$ cat src/rtl/code_counter_pkg.sv
// code_counter_pkg: shared width, code type, default parameters and clamp helper
package code_counter_pkg;
  localparam int CODE_W = 5;
  typedef logic [CODE_W-1:0] code_t;
  localparam int DEB_CYCLES_DEF = 4;
  localparam int MAX_CODE_DEF = 31;
  function automatic code_t clamp_code(input code_t v, input code_t mx);
    return v > mx ? mx : v;
  endfunction
endpackage

$ cat src/rtl/code_counter_if.sv
// code_counter_if: button/switch inputs and 7-segment code outputs of code_counter
interface code_counter_if;
  import code_counter_pkg::*;
  logic btn_up;
  logic btn_down;
  logic btn_load;
  code_t load_val;
  logic hold;
  logic c1;
  logic c2;
  logic c3;
  logic c4;
  logic c5;
  logic wrap;
  modport master (output btn_up, btn_down, btn_load, load_val, hold, input c1, c2, c3, c4, c5, wrap);
  modport slave (input btn_up, btn_down, btn_load, load_val, hold, output c1, c2, c3, c4, c5, wrap);
endinterface

$ cat src/rtl/code_counter_button_debounce.sv
// button_debounce: synchroniser, optional filter (CODE_COUNTER_DEBOUNCE_EN) and rising-edge step pulse
module button_debounce
  import code_counter_pkg::*;
#(
  parameter int DEB_CYCLES = DEB_CYCLES_DEF
) (
  input  logic clk,
  input  logic rst_n,
  input  logic raw_i,
  output logic step_o
);
  logic [1:0] sync_q;
  logic filt, prev_q, step_q;
`ifdef CODE_COUNTER_DEBOUNCE_EN
  logic [7:0] cnt_q, cnt_d;
  logic filt_q, filt_d, flip;
  always_comb begin
    flip = sync_q[1] != filt_q && cnt_q == 8'(DEB_CYCLES - 1);
    cnt_d = (sync_q[1] == filt_q || flip) ? '0 : cnt_q + 8'd1;
    filt_d = flip ? sync_q[1] : filt_q;
  end
  always_ff @(posedge clk) begin
    if (!rst_n) begin
      cnt_q <= '0;
      filt_q <= 1'b0;
    end else begin
      cnt_q <= cnt_d;
      filt_q <= filt_d;
    end
  end
  assign filt = filt_q;
`else
  logic unused_deb;
  assign unused_deb = ^DEB_CYCLES;
  assign filt = sync_q[1];
`endif
  always_ff @(posedge clk) begin
    if (!rst_n) begin
      sync_q <= '0;
      prev_q <= 1'b0;
      step_q <= 1'b0;
    end else begin
      sync_q <= {sync_q[0], raw_i};
      prev_q <= filt;
      step_q <= filt & ~prev_q;
    end
  end
  assign step_o = step_q;
endmodule

$ cat src/rtl/code_counter.sv
// code_counter: button-driven wrapping 5-bit code source for the 7-segment decoder (CODE_COUNTER_DEBOUNCE_EN enables filtering)
module code_counter
  import code_counter_pkg::*;
#(
  parameter int DEB_CYCLES = DEB_CYCLES_DEF,
  parameter int MAX_CODE = MAX_CODE_DEF
) (
  input logic clk,
  input logic rst_n,
  code_counter_if.slave bus
);
  localparam code_t MAX = code_t'(MAX_CODE);
  logic up, dn, ld;
  code_t count_q, count_d;
  logic wrap_q, wrap_d;
  button_debounce #(.DEB_CYCLES(DEB_CYCLES)) u_up (.clk(clk), .rst_n(rst_n), .raw_i(bus.btn_up), .step_o(up));
  button_debounce #(.DEB_CYCLES(DEB_CYCLES)) u_dn (.clk(clk), .rst_n(rst_n), .raw_i(bus.btn_down), .step_o(dn));
  button_debounce #(.DEB_CYCLES(DEB_CYCLES)) u_ld (.clk(clk), .rst_n(rst_n), .raw_i(bus.btn_load), .step_o(ld));
  always_comb begin
    count_d = ld ? clamp_code(bus.load_val, MAX)
            : ((up && dn) || bus.hold) ? count_q
            : up ? (count_q == MAX ? '0 : count_q + 5'd1)
            : dn ? (count_q == '0 ? MAX : count_q - 5'd1)
            : count_q;
    wrap_d = !ld && !(up && dn) && !bus.hold && ((up && count_q == MAX) || (dn && count_q == '0));
  end
  always_ff @(posedge clk) begin
    if (!rst_n) begin
      count_q <= '0;
      wrap_q <= 1'b0;
    end else begin
      count_q <= count_d;
      wrap_q <= wrap_d;
    end
  end
  assign {bus.c1, bus.c2, bus.c3, bus.c4, bus.c5} = count_q;
  assign bus.wrap = wrap_q;
endmodule

$ cat src/flat_wrapper.sv
// flat-port wrapper written by rule: the top's interface ports become plain ports
module code_counter_flat import code_counter_pkg::*;
#(
  parameter int DEB_CYCLES = DEB_CYCLES_DEF,
  parameter int MAX_CODE = MAX_CODE_DEF
)
  (clk, rst_n, bus_btn_up, bus_btn_down, bus_btn_load, bus_load_val, bus_hold, bus_c1, bus_c2, bus_c3, bus_c4, bus_c5, bus_wrap);
  code_counter_if bus_i ();
  input logic clk;
  input logic rst_n;
  input wire logic [$bits(bus_i.btn_up)-1:0] bus_btn_up;
  input wire logic [$bits(bus_i.btn_down)-1:0] bus_btn_down;
  input wire logic [$bits(bus_i.btn_load)-1:0] bus_btn_load;
  input wire logic [$bits(bus_i.load_val)-1:0] bus_load_val;
  input wire logic [$bits(bus_i.hold)-1:0] bus_hold;
  output wire logic [$bits(bus_i.c1)-1:0] bus_c1;
  output wire logic [$bits(bus_i.c2)-1:0] bus_c2;
  output wire logic [$bits(bus_i.c3)-1:0] bus_c3;
  output wire logic [$bits(bus_i.c4)-1:0] bus_c4;
  output wire logic [$bits(bus_i.c5)-1:0] bus_c5;
  output wire logic [$bits(bus_i.wrap)-1:0] bus_wrap;
  assign bus_i.btn_up = bus_btn_up;
  assign bus_i.btn_down = bus_btn_down;
  assign bus_i.btn_load = bus_btn_load;
  assign bus_i.load_val = bus_load_val;
  assign bus_i.hold = bus_hold;
  assign bus_c1 = bus_i.c1;
  assign bus_c2 = bus_i.c2;
  assign bus_c3 = bus_i.c3;
  assign bus_c4 = bus_i.c4;
  assign bus_c5 = bus_i.c5;
  assign bus_wrap = bus_i.wrap;
  code_counter #(.DEB_CYCLES(DEB_CYCLES), .MAX_CODE(MAX_CODE)) u_core (.clk(clk), .rst_n(rst_n), .bus(bus_i));
endmodule
$ cat config.mk
export PLATFORM = ihp-sg13g2
export DESIGN_NAME = code_counter_flat
export DESIGN_NICKNAME = d
export VERILOG_FILES = /design/src/rtl/code_counter_pkg.sv /design/src/rtl/code_counter_if.sv /design/src/rtl/code_counter_button_debounce.sv /design/src/rtl/code_counter.sv /design/src/flat_wrapper.sv
export SDC_FILE = /design/constraint.sdc
export NUM_CORES = 1
export LEC_CHECK = 0
export BUFFER_PORTS_ARGS = -buffer_cell sg13g2_buf_2
export CELL_PAD_IN_SITES_DETAIL_PLACEMENT = 1
export CELL_PAD_IN_SITES_GLOBAL_PLACEMENT = 1
export CORE_UTILIZATION = 25
export DETAILED_ROUTE_END_ITERATION = 10
export HOLD_SLACK_MARGIN = 0.05
export PLACE_DENSITY = 0.47
export SETUP_SLACK_MARGIN = 0.4
export SYNTH_ARGS = -nofsm -noshare
export SYNTH_HDL_FRONTEND = slang
export SYNTH_SLANG_ARGS = --single-unit
$ cat constraint.sdc
create_clock -name clk -period 1.1 [get_ports clk]
set_input_delay 0.33 -clock clk [delete_from_list [all_inputs] [get_ports clk]]
set_output_delay 0.33 -clock clk [all_outputs]
set_load 0.02 [all_outputs]
# Yosys cells after proc, flatten, opt, wreduce, memory -nomap -nowiden
# Index checks and enable logic that the tools add are counted.
[word_totals] regBits=18 input_bits=11 out_inout_bits=6 wordCells=41
[op_classes] addsub=2 eq_ne=2 n_mux=6 n_bitwise=6 n_reduce_logical=14
[op_table] cell="$mux 5" n=6
[op_table] cell="$logic_and 1x1->1" n=6
[op_table] cell="$add 5x1->5 const B" n=1
[op_table] cell="$eq 5x5->1 const B" n=1
[op_table] cell="$logic_not 5->1" n=1
[op_table] cell="$sub 5x1->5 const B" n=1
[op_table] cell="$and 1x1->1" n=3
[op_table] cell="$logic_not 1->1" n=3
[op_table] cell="$not 1->1" n=3
[op_table] cell="$reduce_bool 3->1" n=1
[op_table] cell="$logic_or 1x1->1" n=2
[op_table] cell="$ne 2x2->1 const B" n=1
[op_table] cell="$reduce_and 2->1" n=1

# Longest topological paths before layout
# Gate-level depths: netlist of the first run.
[depth] depth_word=6 depth_mapped=4 ltp_nobuf=4

# Cells and area by module
# A second synthesis of the first run with hierarchy kept.
[hier_totals] cells_unflattened=78 area_unflattened_um2=1522.2
[modules_own_cells] module="code_counter" n_inst=1 cells_per_inst=51 area_per_inst_um2=787.4 seq_area_each_um2=293.9
[modules_own_cells] module="button_debounce" n_inst=3 cells_per_inst=9 area_per_inst_um2=244.9 seq_area_each_um2=196.0

# Least setup slack after synthesis of the first run
# OpenSTA, ideal clock, no wires.
[synth_path] path_kind="register -> register" start="register u_core.count_q[0]" end="register u_core.count_q[3]" setup_time_ns=0.129 t_arrival_ns=0.836 t_required_ns=0.971 path_slack_ns=0.135 stages_incl_launch_ff=5 n_path_buf=0 synth_period_minus_slack_ns=0.965 path_cell_list="dfrbpq_1 > or4_1 > a221oi_1 > xnor2_1 > a21oi_1"
[synth_between] elab_chain_cells=6 word_cells_on_any_way=10 cone_classes="add/sub: 2; eq/ne: 1; mux: 6; reduce/logical: 1"
[synth_lines] element="start: declaration" line_no="code_counter.sv:14" text="code_t count_q, count_d;"
[synth_lines] element="start signal: assignment" line_no="code_counter.sv:32" text="count_q <= count_d;"
[synth_lines] element="$sub 5x1->5 or $logic_not 5->1 (tied branches)" line_no="code_counter.sv:23" text=": dn ? (count_q == '0 ? MAX : count_q - 5'd1)"
[synth_lines] element="$mux 5 (2 in a row)" line_no="code_counter.sv:23"
[synth_lines] element="$mux 5 *" line_no="code_counter.sv:22" text=": up ? (count_q == MAX ? '0 : count_q + 5'd1)"
[synth_lines] element="$mux 5 *" line_no="code_counter.sv:21" text=": ((up && dn) || bus.hold) ? count_q"
[synth_lines] element="$mux 5 *" line_no="code_counter.sv:20" text="count_d = ld ? clamp_code(bus.load_val, MAX)"
# Mark *: on every way between the ends. The rest lies on a longest branch, timed or not. The select of a mux whose other input is x is not followed.
# A chain may end at the register's enable or synchronous reset.

# Worst setup path in the final report of the first run
[layout_path] start="register u_core.count_q[2]" end="output bus_c3"
[layout_lines] element="end: declaration" line_no="flat_wrapper.sv:18" text="output wire logic [$bits(bus_i.c3)-1:0] bus_c3;"
# No word-level cell between the ends.

==> flow_metrics.py, run 1 <==
metrics = {
    "placed_design": {
        "dp_hpwl_um": 1910,
        "dpl_worst_slack_ps": 127,
        "routabilityCongestion": 0.465,
        "portBuffers": 16,
    },
    "sta": {
        "finClkSkew_ps": 3.04,
        "rsz0062_at_grt": "true",
        "min_period_over_period_pct": 86.0,
        "report.final.slew_viol_count": 0,
        "setup_tns_ps": 0,
        "finalHoldViolations": 0,
        "layout_setup_ws_ps": 155,
        "setup_viol": 0,
        "fin_crit_ps": 945,
        "worst_pin_slew_ps": 159,
        "relSlewSlack_pct": 93.7,
        "drv_fanout": 0,
        "clock.fmax_mhz": 1060,
    },
    "floorplanning": {
        "die_h_um": 111,
        "tap_cells": 0,
        "rows": 19,
        "core_area_um2": 5410,
        "io-pin-count": 17,
        "die_w_um": 111,
        "initial_core_util_pct": 26.7,
        "die_area_um2": 12300,
    },
    "drt": {
        "drt-vias-per-instance": 4.56,
        "drt_iter0_markers": 36,
        "drc_errors": 0,
        "vias": 625,
        "first_pass_iters": 3,
        "wirelength_um": 2710,
        "routedWlPerCell_um": 19.7,
        "drtAntennaViolNets": 0,
    },
    "clock_network": {
        "worst_setup_hold_path_clk_slew_ps": 40,
        "clock_sinks": 18,
        "cts.htree.levels": 2,
        "clockBufferDepth": 2,
        "cts-root-buf": "buf_4",
        "holdBufCountCts": 0,
        "tritoncts": "done",
        "clock_latency_ps": 190,
        "cts_buffers": 5,
    },
    "global_routing": {
        "globalRouteTotalUtil_pct": 3.50,
        "grt_pass1_vias": 694,
        "grt_overflow_total": 0,
        "grt_pass1_wl_um": 4400,
        "antenna_found_initial": 0,
        "grt_max_degree": 9,
    },
    "run_status": {
        "status": "finished clean",
    },
    "finish": {
        "n_antenna_cell": 0,
        "ff_latch_area_um2": 896,
        "drive_gt1_share_pct": 31.4,
        "fill_cells": 393,
        "multi_input_area_um2": 546,
        "area_delta_synth_final_pct": 48.0,
        "fin_nets": 147,
    },
    "pwr": {
        "p_leak_nw": 205,
        "power_density_nw_per_um2": 664,
        "ir_worst_vdd_v": 0.00462,
    },
    "critical_path": {
        "path_buf_inv": 3,
        "critical_path_arrival_ps": 620,
        "critPathLaunchType": "flip-flop",
        "crit_type": "flip-flop to primary output",
        "cp_cell_sequence": "buf_1, buf_8, buf_8",
        "crit_required_ps": 770,
        "endpoint_kind": "primary output",
        "slowest_stage": "dfrbpq_2",
        "path_delay_family": "buffers and inverters",
        "critical-path-max-stage-delay_ps": 200,
        "crit_top_cell": "buf_8",
        "cp_max_fo": 3,
    },
    "synth": {
        "ys_seq_area_share_pct": 61.1,
        "synth_area_leader_cell": "dfrbpq_1",
        "ys.warnings.count": 1,
        "synth_top_area_share_pct": 61.1,
        "synthTopCellsByArea": "dfrbpq_1 (61%), and2_1 (5.7%), nand3_1 (3.8%)",
        "syn-cell-area_um2": 1440,
        "syn_inst": 74,
        "syn_avg_cell_area_um2": 19.5,
        "synth_cell_type_count": 22,
        "ys_seq_elements": 18,
    },
    "hold_path": {
        "hp-class": "flip-flop to flip-flop",
    },
    "flow_run": {
        "cap_violations": 0,
    },
}
## timing repair
action / 4_1_cts / 5_1_grt
resized for setup: 12 / 7
gates cloned: 0 / 0
setup endpoints to repair: 13 / 13
setup buffers: 18 / 2
pin swaps: 13 / 8
## per-layer routing
layer   track usage [%]  wire, um  part of all wire, %
Metal2             9.18      1640                   61
Metal3             5.32      1030                   38
Metal4                0        27                  1.0
Metal5                0         0                    0
## worst paths after layout
check,from,endpoint,depth (start not counted),slack [ps]
setup / recovery,u_core.count_q[2],bus_c3,3,150
hold / removal,u_core.u_ld.prev_q,u_core.u_ld.step_o,1,230
setup reg to reg,u_core.count_q[1],u_core.count_q[3],4,170
hold reg to reg,u_core.u_ld.prev_q,u_core.u_ld.step_o,1,230
## power breakdown
group          total, mW  internal (mW)  switching, mW
clock network      0.335          0.182          0.152
logic              0.150         0.0872         0.0625
registers          0.934          0.922         0.0117
total               1.42           1.19          0.226
## sequential cells by signal, indices dropped and copies added, names as in the netlist
signal	flops
u_core.count_q	5
u_core.u_up.step_o	1
u_core.u_dn.step_o	1
u_core.u_up.prev_q	1
u_core.u_dn.sync_q	2
u_core.u_ld.sync_q	2
u_core.u_up.sync_q	2
u_core.u_ld.step_o	1
u_core.bus.wrap	1
u_core.u_dn.prev_q	1
u_core.u_ld.prev_q	1
## Yosys cell counts
cell and instances:
a21oi_1 4, a221oi_1 2, and2_1 9, buf_1 2, dfrbpq_1 18, inv_1 3, mux2_1 1, mux2_2 1
nand2_1 2, nand2b_1 3, nand3_1 6, nand4_1 2, nor2_1 3, nor2b_1 3, nor3_1 1, nor4_1 1
o21ai_1 4, or3_2 1, or4_1 1, tiehi 1, xnor2_1 3, xor2_1 3
## stage by stage
stage               area, um^2  hold slack [ps]  utilization, %  power, mW  cells
floorplan                 1600              214               -       1.01     91
global placement          1740              218            32.1       1.04    109
detailed placement        1740              219            32.1       1.04    109
CTS                       2070              230            38.2       1.42    135
global route              2140              234            39.5       1.49    137
finish                    2140              227            39.5       1.42    137
## worst register-to-register path, stage delays in order (launching register included)
cell and delay, ps:
dfrbpq_2 200, or4_1 230, a221oi_1 180, xnor2_1 130, a21oi_1 70
## kinds of logic after synthesis
family          count (synthesis)  share of synthesized area (%)
other cells                     1                          0.503
buf+inv                         5                           2.14
xor+xnor                        6                           6.03
mux                             2                           2.64
flops                          18                           61.1
compound gates                 10                           7.04
simple gates                   32                           20.6
## placed cells by master (no fill, tap or decap), types with 2 or more instances in the layout
cell and count:
tiehi 18, buf_1 17, buf_2 15, dfrbpq_1 10, and2_1 9, buf_8 8, dfrbpq_2 8, nand3_1 6
buf_4 6, inv_1 4, o21ai_1 4, a21oi_1 4, nor2b_1 3, nor2_1 3, xor2_1 3, nand2b_1 3
xnor2_1 3, nand4_1 2, a221oi_1 2
## final cells by class
type	instances	share of cell area [%]
repair buffers	40	21.3
flip-flops and latches	18	41.9
inverters	3	0.849
clock buffers	6	3.74
tie cells	18	6.11
clock inverters	2	0.509
multi-input cells	50	25.6
Note: power is estimated with default switching activity, not from simulation.
==> inputs of run 2 (changes only) <==
CTS_BUF_LIST = sg13g2_buf_2   (was not set)
==> run 2 against run 1 <==
Final area is 3.9% lower. Sequential share of layout area is 1.7 points higher. Cell count shrank 2.9%. Register-to-register slack got worse by 20 ps. Die area stayed put. Sequential power decreased by 0.5%. Largest cell class unchanged.
==> flow_metrics.py, run 2 (synthesis results as in run 1) <==
metrics = {
    "run_status": {
        "status": "finished clean",
    },
    "drt": {
        "first_pass_iters": 3,
        "drt-vias-per-instance": 4.67,
        "wirelength_um": 2710,
        "routedWlPerCell_um": 20.4,
        "wl_metal3_um": 1040,
        "drtAntennaViolNets": 0,
        "drc_errors": 0,
        "drt_iter0_markers": 45,
        "wirelength_metal2_um": 1660,
        "vias": 621,
        "metal4_length_um": 8,
    },
    "placed_design": {
        "dp_hpwl_um": 1910,
        "placed_area_um2": 1740,
        "place_inst": 109,
        "portBuffers": 16,
        "routabilityCongestion": 0.465,
    },
    "critical_path": {
        "cp_max_fo": 5,
        "rrSetupSlack_ps": 150,
        "cp_cell_sequence": "nand4_1, a221oi_1, xnor2_1, a21oi_1",
        "crit_type": "flip-flop to flip-flop",
        "path_buf_inv": 0,
        "critical_path_arrival_ps": 1040,
        "crit_required_ps": 1190,
        "timing.rr.end": "u_core.count_q[3]",
        "slowest_stage": "dfrbpq_2",
        "worst-r2r-cell-count": 4,
        "critical-path-max-stage-delay_ps": 220,
        "endpoint_kind": "flip-flop",
        "path_delay_family": "compound AO/OA/AOI/OAI gates",
        "r2r_start": "u_core.u_up.step_o",
        "crit_cells": 4,
        "critPathLaunchType": "flip-flop",
    },
    "sta": {
        "hold_ws_ps": 231,
        "min_period_over_period_pct": 86.2,
        "setup_tns_ps": 0,
        "drv_fanout": 0,
        "report.final.slew_viol_count": 0,
        "worst_pin_slew_ps": 192,
        "clock.fmax_mhz": 1050,
        "setup_viol": 0,
        "finClkSkew_ps": 5.65,
        "relSlewSlack_pct": 92.3,
        "finalHoldViolations": 0,
        "rsz0062_at_grt": "true",
        "fin_crit_ps": 948,
    },
    "flow_run": {
        "cap_violations": 0,
    },
    "floorplanning": {
        "die_area_um2": 12300,
        "die_w_um": 111,
        "die_h_um": 111,
        "core_area_um2": 5410,
        "io-pin-count": 17,
        "tap_cells": 0,
        "rows": 19,
        "initial_core_util_pct": 26.7,
    },
    "global_routing": {
        "grt_overflow_total": 0,
        "antenna_found_initial": 0,
        "grt_max_degree": 9,
        "grt_pass1_wl_um": 4320,
        "grt_pass1_vias": 679,
        "globalRouteTotalUtil_pct": 3.49,
    },
    "finish": {
        "drive_gt1_share_pct": 33.8,
        "n_antenna_cell": 0,
        "area_delta_synth_final_pct": 42.2,
        "layout_commonest_cell": "buf_2",
        "fin_nets": 143,
        "stdcell_area_um2": 2050,
        "regMostFlops": "u_core.count_q",
        "layout_common_cells": "buf_2 (23), tiehi (18), buf_1 (13), dfrbpq_1 (10), and2_1 (9)",
        "largest_reg_flops": 5,
        "layout.cells.non_filler": 133,
    },
    "clock_network": {
        "holdBufCountCts": 0,
        "clock_sinks": 18,
        "cts.htree.levels": 2,
        "tritoncts": "done",
        "clock_latency_ps": 200,
        "cts_buffers": 5,
        "clockBufferDepth": 2,
        "cts-root-buf": "buf_2",
        "worst_setup_hold_path_clk_slew_ps": 60,
    },
    "hold_path": {
        "holdCritStartpoint": "u_core.u_ld.prev_q",
        "hold_path_depth": 1,
        "holdPathEnd": "u_core.u_ld.step_o",
        "hp-class": "flip-flop to flip-flop",
    },
    "pwr": {
        "total_power_mw": 1.33,
        "p_leak_nw": 209,
        "ir_worst_vdd_v": 0.00378,
        "power_density_nw_per_um2": 649,
    },
}
## run 2: changes by cell type in the layout (fill, tap and decap cells not counted)
| cell | delta |
|---|---|
| nor2_1 | -2 |
| buf_8 | -2 |
| nor2_2 | +2 |
| buf_2 | +8 |
| buf_4 | -6 |
| buf_1 | -4 |
## run 2: power by group
group | internal [mW] | switching (mW)
registers | 0.917 | 0.0121
clock network | 0.113 | 0.153
logic | 0.0774 | 0.0602
total | 1.11 | 0.225
## run 2: how the worst max path moves through the flow
stage,from,to
5_1_grt,u_core.u_up.step_o,u_core.count_q[3]
3_3_place_gp,u_core.u_up.step_o,u_core.count_q[3]
3_5_place_dp,u_core.u_up.step_o,u_core.count_q[3]
2_1_floorplan,u_core.count_q[1],u_core.count_q[3]
6_report,u_core.u_up.step_o,u_core.count_q[3]
4_1_cts,u_core.count_q[0],u_core.count_q[3]
## run 2: worst reg2reg max path: stages, from the launching register on
cell	delay [ps]
dfrbpq_2	220
nand4_1	210
a221oi_1	210
xnor2_1	130
a21oi_1	70
## run 2: final cells by class
cell class	instances	area, um^2
fill	395	3360
sequential	18	896
multi-input combinational	50	553
timing repair buffer	36	390
tie	18	131
clock buffer	6	54.4
inverter	3	18.1
clock inverter	2	10.9
## run 2: repair_timing
action | in CTS | in global routing
gates resized for setup | 10 | 10
endpoints found under the setup margin | 13 | 12
setup buffers | 13 | 3
pin swaps | 7 | 11
## run 2: per-stage QoR
stage          setup slack [ps]  utilization [%]
2_1_floorplan               183                -
3_5_place_dp                127             32.1
3_3_place_gp                163             32.1
5_1_grt                    96.1             37.9
6_report                    152             37.9
4_1_cts                     157             36.4
## run 2: metal layers
metal	track usage (%)	share of wire, %
Metal5	0	0
Metal4	0	0.30
Metal3	5.00	38
Metal2	9.57	61
==> inputs of run 3 (changes only) <==
PLACE_DENSITY = not set   (was 0.47)
PLACE_DENSITY_LB_ADDON = 0.1   (was not set)
==> run 3 against run 2 <==
Sequential power barely moved. Worst hold slack gained 5.2 ps. Fmax increased by 0.35%. Via count grew 3.5%. Largest cell class unchanged.
==> flow_metrics.py, run 3 (synthesis results as in run 1) <==
metrics = {
    "sta": {
        "rsz0062_at_grt": "true",
        "setup_tns_ps": 0,
        "hold_ws_ps": 237,
        "finClkSkew_ps": 4.77,
        "setup_viol": 0,
        "relSlewSlack_pct": 92.9,
        "finalHoldViolations": 0,
        "clock.fmax_mhz": 1060,
        "report.final.slew_viol_count": 0,
        "fin_crit_ps": 945,
        "drv_fanout": 0,
        "min_period_over_period_pct": 85.9,
        "worst_pin_slew_ps": 177,
    },
    "placed_design": {
        "place_inst": 108,
        "dp_hpwl_um": 1890,
        "routabilityCongestion": 0.470,
        "portBuffers": 16,
    },
    "floorplanning": {
        "die_w_um": 111,
        "core_area_um2": 5410,
        "rows": 19,
        "io-pin-count": 17,
        "die_h_um": 111,
        "initial_core_util_pct": 26.7,
        "die_area_um2": 12300,
        "tap_cells": 0,
    },
    "drt": {
        "drt_iter0_markers": 26,
        "vias": 643,
        "metal4_length_um": 26,
        "wl_metal3_um": 1080,
        "routedWlPerCell_um": 20.4,
        "wirelength_metal2_um": 1560,
        "drc_errors": 0,
        "wirelength_um": 2670,
        "drt-vias-per-instance": 4.91,
        "first_pass_iters": 4,
        "drtAntennaViolNets": 0,
    },
    "pwr": {
        "p_leak_nw": 212,
        "ir_worst_vdd_v": 0.00352,
        "power_density_nw_per_um2": 657,
        "total_power_mw": 1.33,
    },
    "flow_run": {
        "cap_violations": 0,
    },
    "finish": {
        "area_delta_synth_final_pct": 39.9,
        "fill_cells": 384,
        "layout.cells.non_filler": 131,
        "fin_nets": 141,
        "layout_commonest_cell": "buf_2",
        "multi_input_area_um2": 535,
        "layout_common_cells": "buf_2 (20), tiehi (18), buf_1 (13), dfrbpq_1 (11), and2_1 (9)",
        "ff_latch_area_um2": 894,
        "n_antenna_cell": 0,
        "regMostFlops": "u_core.count_q",
        "drive_gt1_share_pct": 29.8,
        "largest_reg_flops": 5,
    },
    "global_routing": {
        "grt_pass1_vias": 660,
        "grt_max_degree": 9,
        "globalRouteTotalUtil_pct": 3.30,
        "antenna_found_initial": 0,
        "grt_overflow_total": 0,
        "grt_pass1_wl_um": 4200,
    },
    "clock_network": {
        "worst_setup_hold_path_clk_slew_ps": 60,
        "cts_buffers": 5,
        "cts-root-buf": "buf_2",
        "clockBufferDepth": 2,
        "clock_sinks": 18,
        "holdBufCountCts": 0,
        "tritoncts": "done",
        "clock_latency_ps": 190,
        "cts.htree.levels": 2,
    },
    "critical_path": {
        "path_buf_inv": 0,
        "path_delay_family": "compound AO/OA/AOI/OAI gates",
        "critical_path_arrival_ps": 1020,
        "endpoint_kind": "flip-flop",
        "worst-r2r-cell-count": 4,
        "cp_cell_sequence": "or4_1, a221oi_1, xnor2_1, a21oi_1",
        "crit_required_ps": 1180,
        "slowest_stage": "or4_1",
        "critical-path-max-stage-delay_ps": 240,
        "timing.rr.end": "u_core.count_q[3]",
        "crit_type": "flip-flop to flip-flop",
        "r2r_start": "u_core.u_up.step_o",
        "critPathLaunchType": "flip-flop",
        "cp_max_fo": 7,
        "rrSetupSlack_ps": 150,
    },
    "hold_path": {
        "hold_path_depth": 1,
        "holdPathEnd": "u_core.u_up.step_o",
        "hp-class": "flip-flop to flip-flop",
        "holdCritStartpoint": "u_core.u_up.prev_q",
    },
    "run_status": {
        "status": "finished clean",
    },
}
run 3: power breakdown:
group          switching (mW)  total [mW]  internal, mW
combinational          0.0569       0.135        0.0779
sequential             0.0126       0.929         0.917
clock                   0.151       0.264         0.113
total                   0.220        1.33          1.11
run 3: metal layers:
metal | GRT usage (%) | vias to the layer above | part of all wire [%]
Metal1 | - | 360 | -
Metal2 | 8.63 | 277 | 58
Metal3 | 5.03 | 6 | 41
Metal4 | 0 | 0 | 0.98
Metal5 | 0 | - | 0
run 3: worst register-to-register path, stage by stage (launching register included):
cell	delay (ps)
dfrbpq_2	220
or4_1	240
a221oi_1	170
xnor2_1	120
a21oi_1	70
run 3: repair_timing:
item	CTS	global route
setup buffers	10	5
endpoints found under the setup margin	13	12
resized for setup	9	3
pin swaps	10	1
run 3: cell type report:
cell class	instances	share of cell area [%]
clock buffer	6	2.69
clock inverter	2	0.539
inverter	3	0.898
multi-input combinational	50	26.5
sequential	18	44.3
tie	18	6.46
timing repair buffer	34	18.7
run 3: how the worst max path moves through the flow:
stage / from / to / depth (start not counted) / slack, ps
global route: u_core.u_up.step_o / u_core.count_q[2] / 5 / 100
global placement: u_core.u_up.step_o / u_core.count_q[3] / 4 / 170
detailed placement: u_core.u_up.step_o / u_core.count_q[3] / 4 / 140
floorplan: u_core.count_q[1] / u_core.count_q[3] / 4 / 180
finish: u_core.u_up.step_o / u_core.count_q[3] / 4 / 150
CTS: u_core.u_up.step_o / u_core.count_q[3] / 4 / 150
run 3: through the flow:
stage | util, % | setup slack (ps) | instance area [um^2]
2_1_floorplan | - | 183 | 1600
3_3_place_gp | 32.0 | 167 | 1730
3_5_place_dp | 32.0 | 141 | 1730
4_1_cts | 36.1 | 147 | 1950
5_1_grt | 37.3 | 97.0 | 2020
6_report | 37.3 | 155 | 2020
